$ cat config.mk
export PLATFORM = asap7
export DESIGN_NAME = alu_issue_stage
export DESIGN_NICKNAME = d
export VERILOG_FILES = /design/src/rtl/alu_issue_stage.sv
export SDC_FILE = /design/constraint.sdc
export NUM_CORES = 1
export LEC_CHECK = 0
export BUFFER_PORTS_ARGS = -buffer_cell BUFx4_ASAP7_75t_R
export CAP_MARGIN = 20
export CELL_PAD_IN_SITES_DETAIL_PLACEMENT = 0
export CELL_PAD_IN_SITES_GLOBAL_PLACEMENT = 1
export CORE_UTILIZATION = 49
export CORNER = TC
export DETAILED_ROUTE_END_ITERATION = 8
export MAX_ROUTING_LAYER = M5
export PLACE_DENSITY = 0.95
export SYNTH_ARGS = -nofsm -noshare
export SYNTH_HDL_FRONTEND = slang
export SYNTH_SLANG_ARGS = --single-unit
$ cat constraint.sdc
# times in ps, capacitances in fF
create_clock -name clk -period 1640 [get_ports clk]
set_input_delay 164 -clock clk [delete_from_list [all_inputs] [get_ports clk]]
set_output_delay 164 -clock clk [all_outputs]
set_load 2 [all_outputs]
$ cat src/rtl/alu_issue_stage.sv
// ID/EX issue stage in front of the ALU. It accepts decoded micro-ops over a
// valid/ready handshake, picks operands (x0, writeback-forwarded, register or
// immediate) and decodes the op into one-hot ALU selects. A two-entry skid
// buffer (main + skid) keeps in_ready a pure flop output. Buffered operands
// snoop the writeback port so they stay coherent while stalled.
module alu_issue_stage #(
  parameter int WIDTH = 32,
  parameter int RADDR = 5
) (
  input  logic             clk,
  input  logic             rst,
  input  logic             flush,
  input  logic             in_valid,
  output logic             in_ready,
  input  logic [2:0]       in_op,
  input  logic [RADDR-1:0] in_rs1_addr,
  input  logic [RADDR-1:0] in_rs2_addr,
  input  logic [WIDTH-1:0] in_rs1_data,
  input  logic [WIDTH-1:0] in_rs2_data,
  input  logic [WIDTH-1:0] in_imm,
  input  logic             in_use_imm,
  input  logic [RADDR-1:0] in_rd_addr,
  input  logic             in_rd_we,
  input  logic             wb_we,
  input  logic [RADDR-1:0] wb_rd,
  input  logic [WIDTH-1:0] wb_data,
  output logic             out_valid,
  input  logic             out_ready,
  output logic [WIDTH-1:0] operand_a,
  output logic [WIDTH-1:0] operand_b,
  output logic             alu_sel_add,
  output logic             alu_sel_sub,
  output logic             alu_sel_nop,
  output logic             alu_sel_pass1,
  output logic             alu_sel_pass2,
  output logic [RADDR-1:0] out_rd_addr,
  output logic             out_rd_we,
  output logic             out_illegal
);

  typedef enum logic [1:0] {
    S_EMPTY = 2'd0,
    S_ONE   = 2'd1,
    S_TWO   = 2'd2
  } state_t;

  // One-hot select vector order: {pass2, pass1, sub, add, nop}
  localparam logic [4:0] SEL_NOP   = 5'b00001;
  localparam logic [4:0] SEL_ADD   = 5'b00010;
  localparam logic [4:0] SEL_SUB   = 5'b00100;
  localparam logic [4:0] SEL_PASS1 = 5'b01000;
  localparam logic [4:0] SEL_PASS2 = 5'b10000;

  // Source addresses and use_imm are kept so held entries can snoop writeback.
  typedef struct packed {
    logic [RADDR-1:0] rs1;
    logic [RADDR-1:0] rs2;
    logic             use_imm;
    logic [WIDTH-1:0] a;
    logic [WIDTH-1:0] b;
    logic [RADDR-1:0] rd_addr;
    logic             rd_we;
    logic [4:0]       sel;
    logic             illegal;
  } entry_t;

  state_t r_state;
  state_t w_next_state;
  logic   r_in_ready;
  entry_t r_main;
  entry_t r_skid;
  entry_t w_cap;
  entry_t w_main_snp;
  entry_t w_skid_snp;
  logic   w_in_xfer;
  logic   w_out_xfer;
  logic   w_load_main_in;
  logic   w_load_main_skid;
  logic   w_hold_main;
  logic   w_load_skid;
  logic   w_hold_skid;

  // x0 reads as zero; a same-cycle writeback to the source wins over the RF.
  function automatic logic [WIDTH-1:0] fwd_operand(
    input logic [RADDR-1:0] addr,
    input logic [WIDTH-1:0] rf_data,
    input logic             we,
    input logic [RADDR-1:0] rd,
    input logic [WIDTH-1:0] data
  );
    if (addr == '0)             return '0;
    else if (we && rd == addr)  return data;
    else                        return rf_data;
  endfunction

  // Refresh register-sourced operands of a held entry; immediates never snoop.
  function automatic entry_t snoop_entry(
    input entry_t           e,
    input logic             we,
    input logic [RADDR-1:0] rd,
    input logic [WIDTH-1:0] data
  );
    entry_t r;
    r = e;
    if (we && rd != '0) begin
      if (e.rs1 == rd)                 r.a = data;
      if (!e.use_imm && e.rs2 == rd)   r.b = data;
    end
    return r;
  endfunction

  assign w_in_xfer  = in_valid && r_in_ready;
  assign w_out_xfer = (r_state != S_EMPTY) && out_ready;

  // Build the entry for the op currently on the input port (operands + decode).
  always_comb begin
    // NOTE: every field gets a default first so no path leaves a latch behind.
    w_cap         = '0;
    w_cap.rs1     = in_rs1_addr;
    w_cap.rs2     = in_rs2_addr;
    w_cap.use_imm = in_use_imm;
    w_cap.rd_addr = in_rd_addr;
    w_cap.a       = fwd_operand(in_rs1_addr, in_rs1_data, wb_we, wb_rd, wb_data);
    w_cap.b       = in_use_imm ? in_imm
                  : fwd_operand(in_rs2_addr, in_rs2_data, wb_we, wb_rd, wb_data);
    w_cap.sel     = SEL_NOP;
    case (in_op)
      3'd0: w_cap.sel = SEL_NOP;
      3'd1: begin w_cap.sel = SEL_ADD;   w_cap.rd_we = in_rd_we; end
      3'd2: begin w_cap.sel = SEL_SUB;   w_cap.rd_we = in_rd_we; end
      3'd3: begin w_cap.sel = SEL_PASS1; w_cap.rd_we = in_rd_we; end
      3'd4: begin w_cap.sel = SEL_PASS2; w_cap.rd_we = in_rd_we; end
      default: w_cap.illegal = 1'b1;
    endcase
  end

  // Snooped views of both stored entries for this cycle's writeback.
  always_comb begin
    w_main_snp = snoop_entry(r_main, wb_we, wb_rd, wb_data);
    w_skid_snp = snoop_entry(r_skid, wb_we, wb_rd, wb_data);
  end

  // FSM state register; in_ready is registered from the next state.
  always_ff @(posedge clk or posedge rst) begin
    if (rst) begin
      // NOTE: sequential state uses non-blocking assignments so every flop
      // samples pre-edge values regardless of block evaluation order.
      r_state    <= S_EMPTY;
      r_in_ready <= 1'b1;
    end else begin
      r_state    <= w_next_state;
      r_in_ready <= (w_next_state != S_TWO);
    end
  end

  // FSM next-state logic.
  always_comb begin
    w_next_state = r_state;
    if (flush) begin
      w_next_state = S_EMPTY;
    end else begin
      case (r_state)
        S_EMPTY: if (w_in_xfer) w_next_state = S_ONE;
        S_ONE: begin
          if (w_out_xfer && !w_in_xfer)      w_next_state = S_EMPTY;
          else if (!w_out_xfer && w_in_xfer) w_next_state = S_TWO;
        end
        S_TWO:   if (w_out_xfer) w_next_state = S_ONE;
        default: w_next_state = S_EMPTY;
      endcase
    end
  end

  // FSM output logic: buffer load/hold controls.
  always_comb begin
    w_load_main_in   = 1'b0;
    w_load_main_skid = 1'b0;
    w_hold_main      = 1'b0;
    w_load_skid      = 1'b0;
    w_hold_skid      = 1'b0;
    if (!flush) begin
      case (r_state)
        S_EMPTY: w_load_main_in = w_in_xfer;
        S_ONE: begin
          if (w_out_xfer) begin
            w_load_main_in = w_in_xfer;
          end else begin
            w_hold_main = 1'b1;
            w_load_skid = w_in_xfer;
          end
        end
        S_TWO: begin
          if (w_out_xfer) begin
            w_load_main_skid = 1'b1;
          end else begin
            w_hold_main = 1'b1;
            w_hold_skid = 1'b1;
          end
        end
        default: ;
      endcase
    end
  end

  // Entry storage: load from input or skid, otherwise snoop while held.
  always_ff @(posedge clk or posedge rst) begin
    if (rst) begin
      r_main <= '0;
      r_skid <= '0;
    end else begin
      if (w_load_main_in)        r_main <= w_cap;
      else if (w_load_main_skid) r_main <= w_skid_snp;
      else if (w_hold_main)      r_main <= w_main_snp;

      if (w_load_skid)           r_skid <= w_cap;
      else if (w_hold_skid)      r_skid <= w_skid_snp;
    end
  end

  // Outputs come straight from flops; an empty stage presents a NOP.
  assign in_ready    = r_in_ready;
  assign out_valid   = (r_state != S_EMPTY);
  assign operand_a   = r_main.a;
  assign operand_b   = r_main.b;
  assign out_rd_addr = out_valid ? r_main.rd_addr : '0;
  assign out_rd_we   = out_valid && r_main.rd_we;
  assign out_illegal = out_valid && r_main.illegal;
  assign {alu_sel_pass2, alu_sel_pass1, alu_sel_sub, alu_sel_add, alu_sel_nop} =
         out_valid ? r_main.sel : SEL_NOP;

endmodule
$ cat asap7_excerpts/config.mk
# Some lines of asap7/config.mk
# A value set with ?= is a default, which the design's own settings replace.
export DONT_USE_CELLS          = *x1p*_ASAP7* *xp*_ASAP7*
export DONT_USE_CELLS          += SDF* ICG*
export IO_PLACER_H             ?= M4
export IO_PLACER_V             ?= M5
export PLACE_DENSITY ?= 0.60
export MIN_ROUTING_LAYER       ?= M2
export MIN_CLK_ROUTING_LAYER   ?= M4
export MAX_ROUTING_LAYER       ?= M7
$ cat asap7_excerpts/tech.lef
# Some lines of asap7/lef/asap7_tech_1x_201209.lef
LAYER M1
  TYPE ROUTING ;
  DIRECTION VERTICAL ;
  PITCH 0.036 ;
  WIDTH 0.018 ;
END M1
LAYER M2
  TYPE ROUTING ;
  DIRECTION HORIZONTAL ;
  WIDTH 0.018 ;
  PITCH 0.045 0.036 ;
END M2
LAYER M3
  TYPE ROUTING ;
  DIRECTION VERTICAL ;
  PITCH 0.036 ;
  WIDTH 0.018 ;
END M3
LAYER M4
  TYPE ROUTING ;
  DIRECTION HORIZONTAL ;
  PITCH 0.048 ;
  WIDTH 0.024 ;
END M4
LAYER M5
  TYPE ROUTING ;
  DIRECTION VERTICAL ;
  PITCH 0.048 ;
  WIDTH 0.024 ;
END M5
LAYER M6
  TYPE ROUTING ;
  DIRECTION HORIZONTAL ;
  PITCH 0.064 ;
  WIDTH 0.032 ;
END M6
LAYER M7
  TYPE ROUTING ;
  DIRECTION VERTICAL ;
  PITCH 0.064 ;
  WIDTH 0.032 ;
  TYPE ROUTING ;
  DIRECTION VERTICAL ;
END M7
# Some lines of asap7/lef/asap7sc7p5t_28_R_1x_220121a.lef
SITE asap7sc7p5t
  CLASS CORE ;
  SIZE 0.054 BY 0.270 ;
END asap7sc7p5t
$ cat asap7_excerpts/setRC.tcl
# Some lines of asap7/setRC.tcl
# Resistance in kohm and capacitance in fF, per um of wire. Final timing uses extracted values instead.
set_layer_rc -layer M2 -resistance 4.62311E-02 -capacitance 1.84542E-01
set_layer_rc -layer M3 -resistance 3.63251E-02 -capacitance 1.53955E-01
set_layer_rc -layer M4 -resistance 2.03083E-02 -capacitance 1.89434E-01
set_layer_rc -layer M5 -resistance 1.93005E-02 -capacitance 1.71593E-01
set_layer_rc -layer M6 -resistance 1.18619E-02 -capacitance 1.76146E-01
set_layer_rc -layer M7 -resistance 1.25311E-02 -capacitance 1.47030E-01
set_wire_rc -signal -resistance 3.23151E-02 -capacitance 1.73323E-01
set_wire_rc -clock -resistance 5.13971E-02 -capacitance 1.44549E-01
$ cat asap7_excerpts/cells.lib
/* An excerpt, not the whole library; the values are those that the flow read. Cells: for some kinds
   of gate, the type with the most instances after synthesis of run 1. Some cells of the worst setup
   path after layout of run 1 are included. Some of that path's arcs have their delay table, in
   full. Where several tables fit an arc's edges, the slowest sets its delay; tables that set no
   delay on this path are left out. Units and nominal conditions, the same in each file, are given
   once. Everything else is left out. */
/* asap7/lib/NLDM/asap7sc7p5t_AO_RVT_TT_nldm_211120.lib.gz */
library (asap7sc7p5t_AO_RVT_TT_nldm_211120) {
  delay_model : table_lookup;
  capacitive_load_unit (1,ff);
  leakage_power_unit : "1pW";
  time_unit : "1ps";
  voltage_unit : "1V";
  input_threshold_pct_fall : 50;
  input_threshold_pct_rise : 50;
  nom_temperature : 25;
  nom_voltage : 0.7;
  output_threshold_pct_fall : 50;
  output_threshold_pct_rise : 50;
  slew_lower_threshold_pct_fall : 10;
  slew_lower_threshold_pct_rise : 10;
  slew_upper_threshold_pct_fall : 90;
  slew_upper_threshold_pct_rise : 90;
  operating_conditions (PVT_0P7V_25C) {
    process : 1;
    temperature : 25;
    voltage : 0.7;
  }
  lu_table_template (delay_template_7x7_x1) {
    variable_1 : input_net_transition;
    variable_2 : total_output_net_capacitance;
  }
  cell (AO21x1_ASAP7_75t_R) {
    area : 0.08748;
    leakage_power () {
      value : 121.333;
    }
    pin (Y) {
      direction : output;
      function : "(A1 * A2) + (B)";
      max_capacitance : 46.08;
    }
    pin (A1) {
      direction : input;
      capacitance : 0.556025;
    }
    pin (A2) {
      direction : input;
      capacitance : 0.57002;
    }
    pin (B) {
      direction : input;
      capacitance : 0.570737;
    }
  }
  cell (AO222x2_ASAP7_75t_R) {
    area : 0.17496;
    pin (Y) {
      direction : output;
      function : "(A1 * A2) + (B1 * B2) + (C1 * C2)";
      max_capacitance : 92.16;
      timing () {
        related_pin : "C1";
        timing_sense : positive_unate;
        timing_type : combinational;
        when : "(A1 * !A2 * B1 * !B2 * C2)";
        cell_fall (delay_template_7x7_x1) {
          index_1 ("5, 10, 20, 40, 80, 160, 320");
          index_2 ("1.44, 2.88, 5.76, 11.52, 23.04, 46.08, 92.16");
          values ( \
            "39.7937, 44.2046, 51.1483, 62.536, 82.5935, 120.617, 195.692", \
            "40.8911, 45.2972, 52.2384, 63.6268, 83.6851, 121.735, 196.794", \
            "43.3995, 47.8079, 54.7356, 66.1397, 86.1966, 124.229, 199.31", \
            "49.567, 53.6607, 60.6761, 72.2438, 92.067, 130.113, 205.174", \
            "60.2962, 64.7998, 71.7452, 83.316, 103.385, 141.397, 216.51", \
            "76.6202, 81.4245, 88.7218, 100.46, 120.825, 159.231, 234.214", \
            "99.3026, 104.604, 112.408, 124.583, 145.191, 183.534, 258.91" \
          );
        }
      }
    }
    pin (A1) {
      direction : input;
      capacitance : 0.547959;
    }
    pin (A2) {
      direction : input;
      capacitance : 0.514666;
    }
    pin (B1) {
      direction : input;
      capacitance : 0.544398;
    }
    pin (B2) {
      direction : input;
      capacitance : 0.499046;
    }
    pin (C1) {
      direction : input;
      capacitance : 0.589144;
    }
    pin (C2) {
      direction : input;
      capacitance : 0.545787;
    }
  }
}
/* asap7/lib/NLDM/asap7sc7p5t_INVBUF_RVT_TT_nldm_220122.lib.gz */
library (asap7sc7p5t_INVBUF_RVT_TT_nldm_211120) {
  lu_table_template (delay_template_7x7_x1) {
    variable_1 : input_net_transition;
    variable_2 : total_output_net_capacitance;
  }
  cell (BUFx2_ASAP7_75t_R) {
    area : 0.0729;
    leakage_power () {
      value : 136.426;
    }
    pin (Y) {
      direction : output;
      function : "A";
      max_capacitance : 92.16;
    }
    pin (A) {
      direction : input;
      capacitance : 0.534279;
    }
  }
  cell (BUFx4_ASAP7_75t_R) {
    area : 0.10206;
    pin (Y) {
      direction : output;
      function : "A";
      max_capacitance : 184.32;
      timing () {
        related_pin : "A";
        timing_sense : positive_unate;
        timing_type : combinational;
        cell_fall (delay_template_7x7_x1) {
          index_1 ("5, 10, 20, 40, 80, 160, 320");
          index_2 ("2.88, 5.76, 11.52, 23.04, 46.08, 92.16, 184.32");
          values ( \
            "26.2343, 29.8807, 35.8191, 46.0612, 65.2762, 102.994, 178.149", \
            "27.8941, 31.5193, 37.4587, 47.7371, 66.9636, 104.715, 179.896", \
            "31.4725, 35.1102, 41.0524, 51.3385, 70.5737, 108.308, 183.491", \
            "38.9116, 42.5448, 48.4766, 58.6905, 77.8623, 115.406, 190.55", \
            "50.9699, 54.8296, 60.9802, 71.3553, 90.5755, 128.231, 203.381", \
            "67.451, 71.7564, 78.3801, 89.2315, 108.58, 146.122, 221.033", \
            "89.6679, 94.5543, 101.947, 113.531, 133.21, 170.792, 245.969" \
          );
        }
      }
    }
    pin (A) {
      direction : input;
      capacitance : 0.538751;
    }
  }
  cell (INVx1_ASAP7_75t_R) {
    area : 0.04374;
    leakage_power () {
      value : 51.1588;
    }
    pin (Y) {
      direction : output;
      function : "!A";
      max_capacitance : 46.08;
    }
    pin (A) {
      direction : input;
      capacitance : 0.619928;
    }
  }
}
/* asap7/lib/NLDM/asap7sc7p5t_SEQ_RVT_TT_nldm_220123.lib */
library (asap7sc7p5t_SEQ_RVT_TT_nldm_220123) {
  cell (DFFASRHQNx1_ASAP7_75t_R) {
    area : 0.37908;
    leakage_power () {
      value : 288.555;
    }
    pin (QN) {
      direction : output;
      function : "IQN";
      max_capacitance : 46.08;
    }
    pin (CLK) {
      direction : input;
      capacitance : 0.462899;
    }
    pin (D) {
      direction : input;
      capacitance : 0.561679;
    }
    pin (RESETN) {
      direction : input;
      capacitance : 0.73979;
    }
    pin (SETN) {
      direction : input;
      capacitance : 1.07945;
    }
    ff (IQN,IQNN) {
      clear : "!SETN";
      clocked_on : "CLK";
      next_state : "!D";
      preset : "!RESETN";
    }
  }
}
/* asap7/lib/NLDM/asap7sc7p5t_SIMPLE_RVT_TT_nldm_211120.lib.gz */
library (asap7sc7p5t_SIMPLE_RVT_TT_nldm_211120) {
  lu_table_template (delay_template_7x7_x1) {
    variable_1 : input_net_transition;
    variable_2 : total_output_net_capacitance;
  }
  cell (AND2x2_ASAP7_75t_R) {
    area : 0.08748;
    pin (Y) {
      direction : output;
      function : "(A * B)";
      max_capacitance : 92.16;
      timing () {
        related_pin : "A";
        timing_sense : positive_unate;
        timing_type : combinational;
        cell_fall (delay_template_7x7_x1) {
          index_1 ("5, 10, 20, 40, 80, 160, 320");
          index_2 ("1.44, 2.88, 5.76, 11.52, 23.04, 46.08, 92.16");
          values ( \
            "19.9919, 23.1239, 28.4419, 38.1415, 57.0317, 94.551, 169.473", \
            "21.725, 24.9537, 30.1952, 40.002, 58.8645, 96.4032, 171.287", \
            "25.4196, 28.5315, 33.8085, 43.554, 62.4467, 99.9708, 174.893", \
            "32.0602, 35.2617, 40.5906, 50.3558, 69.2527, 106.786, 181.715", \
            "42.0096, 45.4473, 51.0381, 60.9304, 79.8153, 117.313, 192.227", \
            "56.0245, 59.8294, 65.762, 75.786, 94.7709, 132.358, 207.182", \
            "75.3548, 79.7091, 86.2756, 96.7841, 115.751, 153.2, 228.1" \
          );
        }
      }
    }
    pin (A) {
      direction : input;
      capacitance : 0.483326;
    }
    pin (B) {
      direction : input;
      capacitance : 0.526322;
    }
  }
}
# Cells and area after synthesis of run 1, for the excerpt's cell types
[synth_cells_by_type]
columns = ["cell", "count", "area_um2"]
rows = [
  ["DFFASRHQNx1", 177, 67.097],
  ["BUFx2", 153, 11.154],
  ["INVx1", 129, 5.642],
  ["AO21x1", 123, 10.760],
  ["AND2x2", 74, 6.474],
  ["AO222x2", 32, 5.599],
  ["types not in the excerpt (28)", 605, 68.686],
  ["total", 1293, 175.412],
]

# Slew, load and delay along the final worst setup path of run 1
# Loads are pin plus wire capacitance. Wire resistance can move a delay away from a plain table lookup.
[layout_path_start]
path_type = "input to register"
port_arrival_ps = 164.0
[layout_path_arcs]
columns = ["cell", "pins", "edges", "input_wire_delay_ps", "input_transition_ps", "output_load_fF", "cell_delay_ps", "out_arrival_ps"]
rows = [
  ["BUFx4", "A -> Y", "fall -> fall", 0.1, 0.2, 2.60, 24.3, 188.3],
  ["INVx1", "A -> Y", "fall -> rise", 0.1, 12.5, 3.17, 19.3, 207.7],
  ["AND4x1", "D -> Y", "rise -> rise", 0.3, 31.7, 16.49, 96.3, 304.4],
  ["NAND2x1", "B -> Y", "rise -> fall", 3.5, 160.7, 17.50, 100.6, 408.5],
  ["AND2x2", "A -> Y", "fall -> fall", 1.7, 148.0, 2.13, 55.7, 465.8],
  ["AO21x1", "B -> Y", "fall -> fall", 0.1, 16.8, 28.19, 110.3, 576.2],
  ["AO222x2", "C1 -> Y", "fall -> fall", 10.3, 211.8, 0.68, 81.3, 667.8],
]
[layout_capture]
arrival_ps = 667.9
t_required_ps = 1711.9
setup_slack_ps = 1044.0

==> key figures, run 1 <==
Run status
  – Outcome: finished, final reports clean

Finish
  – Most frequent cells in the layout: BUFx4_ASAP7_75t_R, DFFASRHQNx1_ASAP7_75t_R, TIEHIx1_ASAP7_75t_R, INVx1_ASAP7_75t_R, AO21x1_ASAP7_75t_R
  – Area added between synthesis and finish: 15.3%
  – Fraction of final layout cells sized beyond drive strength 1: 31.2%
  – Most frequent standard cell in the layout excluding fill and tap cells: BUFx4_ASAP7_75t_R
  – Ant diodes: 0
  – Post-Layout Cell Count: 1705
  – Nets: 1714

STA
  – Aggregate negative setup slack: 0 ps
  – Final count of pins violating max slew: 0
  – Setup Skew: 6.88 ps
  – Endpoints failing setup: 0
  – Setup repair after global routing missed its margin: no
  – Fin crit share: 36.3%
  – Final number of hold-violating endpoints: 0
  – Relative max-transition margin: 11.1%
  – Post-layout minimum cycle time: 596 ps
  – Maximum clock frequency: 1680 MHz
  – Worst slew pin tran: 284 ps

Logic synthesis
  – Fraction of registers with async set/reset: 100%
  – Synthesized area per cell: 0.136 µm²
  – Number of instances in the synthesized netlist: 1293
  – Post-synthesis cell type with the largest combined area: DFFASRHQNx1_ASAP7_75t_R
  – Netlist cell types: 34
  – Most instantiated flip-flop cell in the synthesis netlist: DFFASRHQNx1_ASAP7_75t_R
  – Area share of the largest cell type after synthesis: 38.3%
  – Largest cells by area after synthesis: DFFASRHQNx1_ASAP7_75t_R, AO221x1_ASAP7_75t_R, BUFx2_ASAP7_75t_R
  – Area of the mapped netlist: 175 µm²
  – Seq/Total Area, Yosys: 38.3%
  – Yosys warning count: 1
  – Synthesis-stage register bit count: 177

Clock tree
  – Root buffer selected by CTS: BUFx4_ASAP7_75t_R
  – Number of clock buffers inserted by TritonCTS: 17
  – Number of buffers inserted for hold repair after clock tree synthesis: 0
  – TritonCTS Sinks: 177
  – Htree depth: 4
  – Clock insertion delay at the later pin of the skew report: 87 ps
  – Reg clk slew, reported paths: 19 ps
  – Maximum buffer depth of the clock tree: 2
  – Post-cts sizing count: 0
  – Setup fix buffers added after clock tree synthesis: 0
  – Clock tree from TritonCTS: built

Floorplanning
  – Die Span Y: 20.9 µm
  – Die outline area: 438 µm²
  – Rows: 69
  – Core region area: 351 µm²
  – Effective utilization at floorplan: 50.0%
  – Ports placed on the boundary: 237
  – Die width: 20.9 µm

Setup path
  – Signal arrival time at the worst endpoint: 668 ps
  – Data required time of the worst path: 1712 ps
  – Maximum fanout count along the critical path: 32
  – Reg-to-reg critical path startpoint: r_state[1]$_DFF_PP0_
  – Terminus of the critical flop-to-flop path: r_skid[60]$_DFFE_PP0P_
  – Kind of critical path: in -> reg
  – Slack of the worst reg-to-reg path: 1078 ps
  – Nature of the critical path endpoint: register
  – Worst-case reg-to-reg path depth: 5
  – Startpoint type of the worst setup path: primary input

Place
  – Port Buffer Count: 236
  – Number of cells in the design after placement: 1674
  – Half-perimeter wire length after placement: 3.04 mm
  – Routability Congestion: 0.650

Route
  – Via count normalized by instance count: 8.22
  – Initial DRC count: 442
  – Number of nets with antenna violations after detailed routing: 0
  – 1st-pass router iterations: 4
  – DR vias: 14000
  – DR DRC count: 0
  – Final Routed Wirelength: 4.59 mm
  – Routed wire per std cell: 2.69 µm

Global route
  – Global-route usage over all layers: 16.2%
  – Pin count of the biggest net entering global routing: 101
  – Via count of the first global-routing pass: 12700
  – Global route total overflow: 0
  – Wire length of the first global-routing pass: 6.92 mm

Power and ir drop
  – Static Leakage: 138 nW
  – VDD IR max: 0.762 mV
  – Power density normalized to cell area: 2090 nW/µm²

Min path
  – Hold Path Class: reg -> reg
  – End point of the most critical hold path: operand_a[16]$_DFFE_PP0P_
  – Cell depth of the worst min-delay path: 1
  – Hold Startpoint: operand_a[16]$_DFFE_PP0P_

Job
  – Total of max-cap violations: 0
kinds of logic (layout without fill, tap and decap cells):
kind of cell              count (synthesis)  in the layout  synth area share, %
xor gates and xnor gates                 29             29                 2.71
buffers and inverters                   311            409                 11.7
AOI/OAI and AO/OA                       385            385                 27.1
other                                     1            177               0.0249
and+or+nand+nor                         390            390                 20.2
DFF                                     177            177                 38.3
per-layer routing:
metal / global-route usage (%) / up-vias / wire [µm]
M1: - / 4863 / -
M2: 29.7 / 7662 / 1570
M3: 24.8 / 1312 / 2180
M4: 3.47 / 185 / 652
M5: 3.01 / 0 / 183
M6: - / 0 / 0
M7: - / - / 0
critical path, stage by stage:
cell and delay (ps):
BUFx4_ASAP7_75t_R 24, INVx1_ASAP7_75t_R 19, AND4x1_ASAP7_75t_R 96, NAND2x1_ASAP7_75t_R 101, AND2x2_ASAP7_75t_R 56, AO21x1_ASAP7_75t_R 110
AO222x2_ASAP7_75t_R 81
power by group:
part | switching [mW] | internal, mW
registers | 0.0268 | 0.154
logic | 0.0641 | 0.0769
clock network | 0.0494 | 0.0513
area by class of cell:
cell class / count / area [µm²]
multi-input combinational: 804 / 87.8
tap: 138 / 4.02
timing repair buffer: 248 / 25.2
tie: 177 / 7.74
clock inverter: 8 / 0.685
fill: 1794 / 149
inverter: 130 / 5.74
clock buffer: 23 / 4.01
sequential: 177 / 67.1
worst max path at each step:
stage / end / startpoint
3_3_place_gp: r_skid[53]$_DFFE_PP0P_ / flush
4_1_cts: r_skid[47]$_DFFE_PP0P_ / flush
5_1_grt: r_skid[60]$_DFFE_PP0P_ / flush
2_1_floorplan: in_ready$_DFF_PP1_ / rst
6_report: r_skid[60]$_DFFE_PP0P_ / flush
3_5_place_dp: r_skid[52]$_DFFE_PP0P_ / flush
synthesized netlist by cell type, types with 2 or more instances:
master                   count
OR4x1_ASAP7_75t_R            7
OAI21x1_ASAP7_75t_R         39
XNOR2x2_ASAP7_75t_R         22
XNOR2x1_ASAP7_75t_R          4
OA211x2_ASAP7_75t_R          3
OR5x1_ASAP7_75t_R            6
NOR2x1_ASAP7_75t_R          96
BUFx12f_ASAP7_75t_R          3
OAI22x1_ASAP7_75t_R          2
BUFx4f_ASAP7_75t_R           3
OR2x2_ASAP7_75t_R           36
NAND2x1_ASAP7_75t_R         44
BUFx6f_ASAP7_75t_R          10
AND2x2_ASAP7_75t_R          74
AO222x2_ASAP7_75t_R         32
AND4x2_ASAP7_75t_R           2
XOR2x1_ASAP7_75t_R           3
OA22x2_ASAP7_75t_R          33
BUFx2_ASAP7_75t_R          153
AND4x1_ASAP7_75t_R          70
AOI22x1_ASAP7_75t_R         31
BUFx3_ASAP7_75t_R           12
AO21x1_ASAP7_75t_R         123
AND3x1_ASAP7_75t_R          54
AO221x1_ASAP7_75t_R         81
AOI21x1_ASAP7_75t_R         34
OA21x2_ASAP7_75t_R           5
INVx1_ASAP7_75t_R          129
DFFASRHQNx1_ASAP7_75t_R    177
per-stage QoR:
stage                     area, µm²  power [mW]  setup WS (ps)  hold slack [ps]  utilization (%)
after detailed placement        198       0.323            975             57.2             56.3
after global placement          198       0.321            981             56.6             56.3
after CTS                       202       0.422           1058             56.8             57.6
after global routing            202       0.435           1037             58.3             57.6
final                           202       0.423           1044             56.7             57.6
after floorplan                 183       0.291            803             54.4                -
sequential cells by signal (all words and copies together) (netlist names):
| signal | flops |
|---|---|
| in_ready | 1 |
| operand_a | 32 |
| operand_b | 32 |
| r_main | 23 |
| r_skid | 87 |
| r_state | 2 |
No activity file was read; power rests on OpenSTA's default activity.
==> run 2, diff against run 1 <==
Settings changed: CORE_UTILIZATION 49 to 46, PLACE_DENSITY 0.95 to 0.93.
Clock period 1640 ps to 560 ps, I/O delays scaled along.
==> run 2 against run 1 <==
Critical path depth is 1 higher. Power grew to 3.0 times the previous value. Die area is 5.9% higher. Clock-buffer cell count stayed put. Sequential cell count stayed put. Register-to-register slack worse by 940 ps. Sequential power grew to 2.9 times the previous value. First-iteration DRC count is 35% higher. Global-route usage is 0.30 points lower. Final cell count is 3.0% higher. Via count is 0.98% higher. Non-clock buffer count is 44 higher.
==> key figures, run 2 (synthesized netlist as in run 1, its figures left out) <==
Clock tree
  – Clock insertion delay at the later pin of the skew report: 88 ps
  – Root buffer selected by CTS: BUFx4_ASAP7_75t_R
  – Reg clk slew, reported paths: 18 ps
  – Htree depth: 4
  – TritonCTS Sinks: 177
  – Maximum buffer depth of the clock tree: 2
  – Number of clock buffers inserted by TritonCTS: 17
  – Clock tree from TritonCTS: built

STA
  – Endpoints failing setup: 0
  – Worst slew pin tran: 279 ps
  – Setup Skew: 6.19 ps
  – Post-layout minimum cycle time: 424 ps
  – Final number of hold-violating endpoints: 0
  – Setup repair after global routing missed its margin: no
  – Fin crit share: 75.7%
  – Relative max-transition margin: 12.9%
  – Aggregate negative setup slack: 0 ps
  – Hold slack final: 5.55 ps
  – Final count of pins violating max slew: 0
  – Maximum clock frequency: 2360 MHz

Setup path
  – Maximum fanout count along the critical path: 64
  – Data required time of the worst path: 625 ps
  – Critical-path top delay cell: DFFASRHQNx1_ASAP7_75t_R
  – Critical Path, Cell by Cell: INVx1 -> AND4x1 -> BUFx3 -> OAI21x1 -> BUFx6f -> OR2x2 -> AO21x1 -> AOI22x1
  – Buffer and inverter count on the worst path: 3
  – Kind of critical path: reg -> reg
  – Signal arrival time at the worst endpoint: 489 ps
  – Delay-heaviest family, CP: buffers and inverters
  – Nature of the critical path endpoint: register
  – Slack of the worst reg-to-reg path: 136 ps
  – Startpoint type of the worst setup path: register
  – Delay of the slowest cell on the worst path: 86 ps

Finish
  – Fill cell total of the finished layout: 1942
  – Fraction of final layout cells sized beyond drive strength 1: 33.1%
  – Most frequent cells in the layout: BUFx4_ASAP7_75t_R, DFFASRHQNx1_ASAP7_75t_R, TIEHIx1_ASAP7_75t_R, INVx1_ASAP7_75t_R, AO21x1_ASAP7_75t_R
  – Top register by number of flip-flops: r_skid
  – Post-route cell area: 207 µm²
  – Nets: 1758
  – Area added between synthesis and finish: 18.0%
  – Multi-input combinational cell area: 87.8 µm²
  – Sequential cell area: 67.1 µm²
  – Max reg flops: 87
  – Ant diodes: 0
  – Final standard cell utilization of the core: 54.6%
  – Most frequent standard cell in the layout excluding fill and tap cells: BUFx4_ASAP7_75t_R

Route
  – Via count normalized by instance count: 8.06
  – DR vias: 14200
  – Initial DRC count: 596
  – Routed wire per std cell: 2.70 µm
  – DR DRC count: 0
  – Number of nets with antenna violations after detailed routing: 0
  – Final Routed Wirelength: 4.73 mm
  – 1st-pass router iterations: 5

Power and ir drop
  – Power density normalized to cell area: 6160 nW/µm²
  – Static Leakage: 145 nW
  – Total power of the final layout: 1.27 mW
  – VDD IR max: 2.05 mV

Floorplanning
  – Die outline area: 463 µm²
  – Die width: 21.5 µm
  – Ports placed on the boundary: 237
  – Core region area: 379 µm²
  – Die Span Y: 21.5 µm
  – Rows: 72
  – Effective utilization at floorplan: 46.3%

Min path
  – Hold Path Class: in -> reg

Global route
  – Via count of the first global-routing pass: 12700
  – Global route total overflow: 0
  – Pin count of the biggest net entering global routing: 97
  – Wire length of the first global-routing pass: 7.08 mm
  – Global-route usage over all layers: 15.9%

Place
  – Routability Congestion: 0.626
  – Port Buffer Count: 236
  – Half-perimeter wire length after placement: 3.17 mm
  – Placed inst area: 199 µm²

Run status
  – Outcome: finished, final reports clean

Job
  – Total of max-cap violations: 0
==> run 2: cell count changes in the layout (fill, tap and decap cells not counted) <==
cell / change
INVx4_ASAP7_75t_R: +2
BUFx10_ASAP7_75t_R: +5
BUFx6f_ASAP7_75t_R: +7
BUFx2_ASAP7_75t_R: +25
INVx3_ASAP7_75t_R: -2
BUFx8_ASAP7_75t_R: -1
INVx5_ASAP7_75t_R: +1
BUFx3_ASAP7_75t_R: +8
==> run 2: per-stage QoR <==
| stage | cells | worst slack [ps] |
|---|---|---|
| floorplan | 1469 | 166 |
| global placement | 1695 | 139 |
| global route | 1756 | 123 |
| CTS | 1743 | 140 |
| finish | 1756 | 136 |
| detailed placement | 1695 | 134 |
==> run 2: power by group <==
part / internal [mW] / switching (mW) / leakage (nW) / total (mW)
clock: 0.176 / 0.150 / 7.75 / 0.326
sequential: 0.452 / 0.0766 / 30.5 / 0.529
combinational: 0.228 / 0.192 / 107 / 0.420
total: 0.856 / 0.419 / 145 / 1.27
==> run 2: timing repair <==
item	in CTS	in global routing
hold buffers	16	13
setup buffers	0	0
setup endpoints to repair	0	0
hold endpoints to repair	17	20
gates resized for setup	0	0
==> run 2: path summary, 6_finish.rpt <==
check	from	to	depth (start not counted)
max	r_state[1]$_DFF_PP0_	operand_a[4]$_DFFE_PP0P_	8
min	wb_data[9]	r_skid[21]$_DFFE_PP0P_	2
max reg2reg	r_state[1]$_DFF_PP0_	operand_a[4]$_DFFE_PP0P_	8
min reg2reg	operand_a[31]$_DFFE_PP0P_	operand_a[31]$_DFFE_PP0P_	1
max in group asynchronous	rst	r_skid[25]$_DFFE_PP0P_	4
min in group asynchronous	rst	operand_b[4]$_DFFE_PP0P_	3
==> run 2: area by class of cell <==
| class | count | area share (%) |
|---|---|---|
| timing repair buffer | 292 | 14.0 |
| multi-input combinational | 804 | 42.4 |
| sequential | 177 | 32.4 |
| tap | 144 | 2.03 |
| inverter | 130 | 2.78 |
| clock inverter | 9 | 0.387 |
| tie | 177 | 3.74 |
| clock buffer | 23 | 2.21 |
==> run 2: routing by layer <==
layer / global-route usage [%] / routed length (µm) / up-vias
M7: - / 0 / -
M6: - / 0 / 0
M5: 2.50 / 138 / 0
M4: 3.68 / 647 / 166
M3: 24.6 / 2310 / 1265
M2: 29.0 / 1640 / 7781
M1: - / - / 4948
==> run 3, diff against run 2 <==
Settings changed: CORE_UTILIZATION 46 to 41, PLACE_DENSITY 0.93 to 0.89.
Clock period 560 ps to 350 ps, I/O delays scaled along.
==> run 3 against run 2 <==
Global-route usage decreased by 0.84 points. Largest cell class unchanged. Critical path depth decreased by 1. Critical path type unchanged. Critical endpoint is now operand_a[12]$_DFFE_PP0P_. Register-to-register slack lost 120 ps. Non-clock buffer count grew 137. Power increased by 62%. Fmax is 27% higher. Final cell count up 8.3%. First-iteration DRC count shrank 24%. Clock-buffer cell count decreased by 4.
==> key figures, run 3 (synthesized netlist as in run 1, its figures left out) <==
Setup path
  – Instance count on the critical path: 7
  – Buffer and inverter count on the worst path: 2
  – Nature of the critical path endpoint: register
  – Critical Path, Cell by Cell: INVx1 -> AND4x1 -> OAI21x1 -> BUFx6f -> OR2x2 -> AO21x1 -> AOI22x1
  – Slack of the worst reg-to-reg path: 17 ps
  – Maximum fanout count along the critical path: 38
  – Signal arrival time at the worst endpoint: 400 ps
  – Data required time of the worst path: 417 ps
  – Reg-to-reg critical path startpoint: r_state[1]$_DFF_PP0_
  – Delay-heaviest family, CP: simple AND/OR/NAND/NOR gates
  – Kind of critical path: reg -> reg
  – Terminus of the critical flop-to-flop path: operand_a[12]$_DFFE_PP0P_
  – Critical-path top delay cell: DFFASRHQNx1_ASAP7_75t_R
  – Delay of the slowest cell on the worst path: 69 ps
  – Startpoint type of the worst setup path: register
  – Worst-case reg-to-reg path depth: 7

Global route
  – Wire length of the first global-routing pass: 7.47 mm
  – Global-route usage over all layers: 15.1%
  – Via count of the first global-routing pass: 13400
  – Pin count of the biggest net entering global routing: 70
  – Global route total overflow: 0

Finish
  – Area added between synthesis and finish: 25.2%
  – Fraction of final layout cells sized beyond drive strength 1: 38.4%
  – Ant diodes: 0
  – Most frequent standard cell in the layout excluding fill and tap cells: BUFx4_ASAP7_75t_R
  – Max reg flops: 87
  – Post-route cell area: 220 µm²
  – Top register by number of flip-flops: r_skid
  – Post-Layout Cell Count: 1901
  – Nets: 1895
  – Most frequent cells in the layout: BUFx4_ASAP7_75t_R, DFFASRHQNx1_ASAP7_75t_R, TIEHIx1_ASAP7_75t_R, BUFx2_ASAP7_75t_R, INVx1_ASAP7_75t_R

Clock tree
  – Clock tree from TritonCTS: built
  – Htree depth: 4
  – Root buffer selected by CTS: BUFx4_ASAP7_75t_R
  – Clock insertion delay at the later pin of the skew report: 88 ps
  – TritonCTS Sinks: 177
  – Maximum buffer depth of the clock tree: 2
  – Reg clk slew, reported paths: 20 ps
  – Number of clock buffers inserted by TritonCTS: 17

Min path
  – Cell depth of the worst min-delay path: 3
  – Hold Startpoint: wb_data[15]
  – End point of the most critical hold path: r_skid[59]$_DFFE_PP0P_
  – Hold Path Class: in -> reg

STA
  – Post-layout minimum cycle time: 333 ps
  – Aggregate negative setup slack: 0 ps
  – Maximum clock frequency: 3000 MHz
  – Setup Skew: 5.34 ps
  – Worst slew pin tran: 128 ps
  – Fin crit share: 95.3%
  – Endpoints failing setup: 0
  – Fin worst setup slack: 16.6 ps
  – Relative max-transition margin: 60.1%
  – Final count of pins violating max slew: 0
  – Final number of hold-violating endpoints: 0
  – Setup repair after global routing missed its margin: no

Floorplanning
  – Effective utilization at floorplan: 41.4%
  – Core region area: 423 µm²
  – Die outline area: 515 µm²
  – Ports placed on the boundary: 237
  – Rows: 76
  – Die Span Y: 22.7 µm
  – Die width: 22.7 µm

Route
  – Final Routed Wirelength: 4.97 mm
  – WL M3: 2.48 mm
  – Number of nets with antenna violations after detailed routing: 0
  – WL M4: 571 µm
  – Initial DRC count: 450
  – 1st-pass router iterations: 4
  – DR DRC count: 0
  – DR vias: 14600
  – Routed length on M2: 1.75 mm
  – Via count normalized by instance count: 7.68
  – Routed wire per std cell: 2.61 µm

Place
  – Number of cells in the design after placement: 1733
  – Placed inst area: 204 µm²
  – Routability Congestion: 0.653
  – Port Buffer Count: 236
  – Post-placement worst setup slack: 18.4 ps
  – Half-perimeter wire length after placement: 3.46 mm

Run status
  – Outcome: finished, final reports clean

Power and ir drop
  – Static Leakage: 160 nW
  – Power density normalized to cell area: 9390 nW/µm²
  – VDD IR max: 4.21 mV

Job
  – Total of max-cap violations: 0
run 3: cell types whose count changed in the layout (fill, tap and decap cells not counted):
cell and change:
BUFx6f_ASAP7_75t_R +22, BUFx8_ASAP7_75t_R +1, AND2x2_ASAP7_75t_R -1, AND2x4_ASAP7_75t_R +1
BUFx10_ASAP7_75t_R -5, INVx6_ASAP7_75t_R +4, BUFx2_ASAP7_75t_R +106, BUFx3_ASAP7_75t_R +9
INVx4_ASAP7_75t_R -3, CKINVDCx6p67_ASAP7_75t_R +4, INVx3_ASAP7_75t_R -1
run 3: metrics by stage:
step | total power [mW] | hold WS, ps | util (%)
after floorplan | 1.36 | 44.7 | -
after global placement | 1.52 | 56.7 | 48.1
after detailed placement | 1.53 | 57.2 | 48.1
after CTS | 2.06 | 0.0216 | 51.5
after global routing | 2.13 | 0.108 | 51.9
final | 2.06 | 5.47 | 51.9
run 3: cell type report:
| cell class | instances | area [µm²] |
|---|---|---|
| tap | 152 | 4.43 |
| multi-input combinational | 804 | 87.8 |
| tie | 177 | 7.74 |
| sequential | 177 | 67.1 |
| inverter | 130 | 5.76 |
| fill | 2200 | 204 |
| clock inverter | 13 | 2.33 |
| clock buffer | 19 | 3.72 |
| timing repair buffer | 429 | 40.8 |
run 3: tightest hold or removal path: stages:
cell,delay (ps)
BUFx2_ASAP7_75t_R,15
BUFx4_ASAP7_75t_R,28
AO222x2_ASAP7_75t_R,31
run 3: timing repair:
action                                 in CTS  in global routing
setup endpoints to repair                   2                  5
gates resized for setup                     1                  0
pin swaps                                   0                  0
setup buffers                               0                  1
endpoints found under the hold margin     172                 24
hold buffers                              111                 24
run 3: where the power goes:
part / leakage [nW] / total (mW) / internal [mW] / switching, mW
clock: 7.39 / 0.511 / 0.245 / 0.266
combinational: 123 / 0.706 / 0.391 / 0.316
sequential: 30.5 / 0.844 / 0.722 / 0.121
run 3: how the worst max path moves through the flow:
stage                         start                         to  slack (ps)
3_5_place_dp   r_state[0]$_DFF_PP0_   operand_a[9]$_DFFE_PP0P_          18
4_1_cts        r_state[0]$_DFF_PP0_                  out_rd_we          10
6_report       r_state[1]$_DFF_PP0_  operand_a[12]$_DFFE_PP0P_          17
5_1_grt        r_state[1]$_DFF_PP0_              alu_sel_pass2           3
3_3_place_gp   r_state[0]$_DFF_PP0_  operand_a[10]$_DFFE_PP0P_          25
2_1_floorplan    in_ready$_DFF_PP1_  operand_b[31]$_DFFE_PP0P_          43
run 3: layer usage:
layer / GRT usage, % / share of wire, % / up-vias
M1: - / - / 5226
M2: 26.7 / 35 / 8062
M3: 23.9 / 50 / 1147
M4: 3.24 / 12 / 174
M5: 2.55 / 3.2 / 0
M6: - / 0 / 0
M7: - / 0 / -
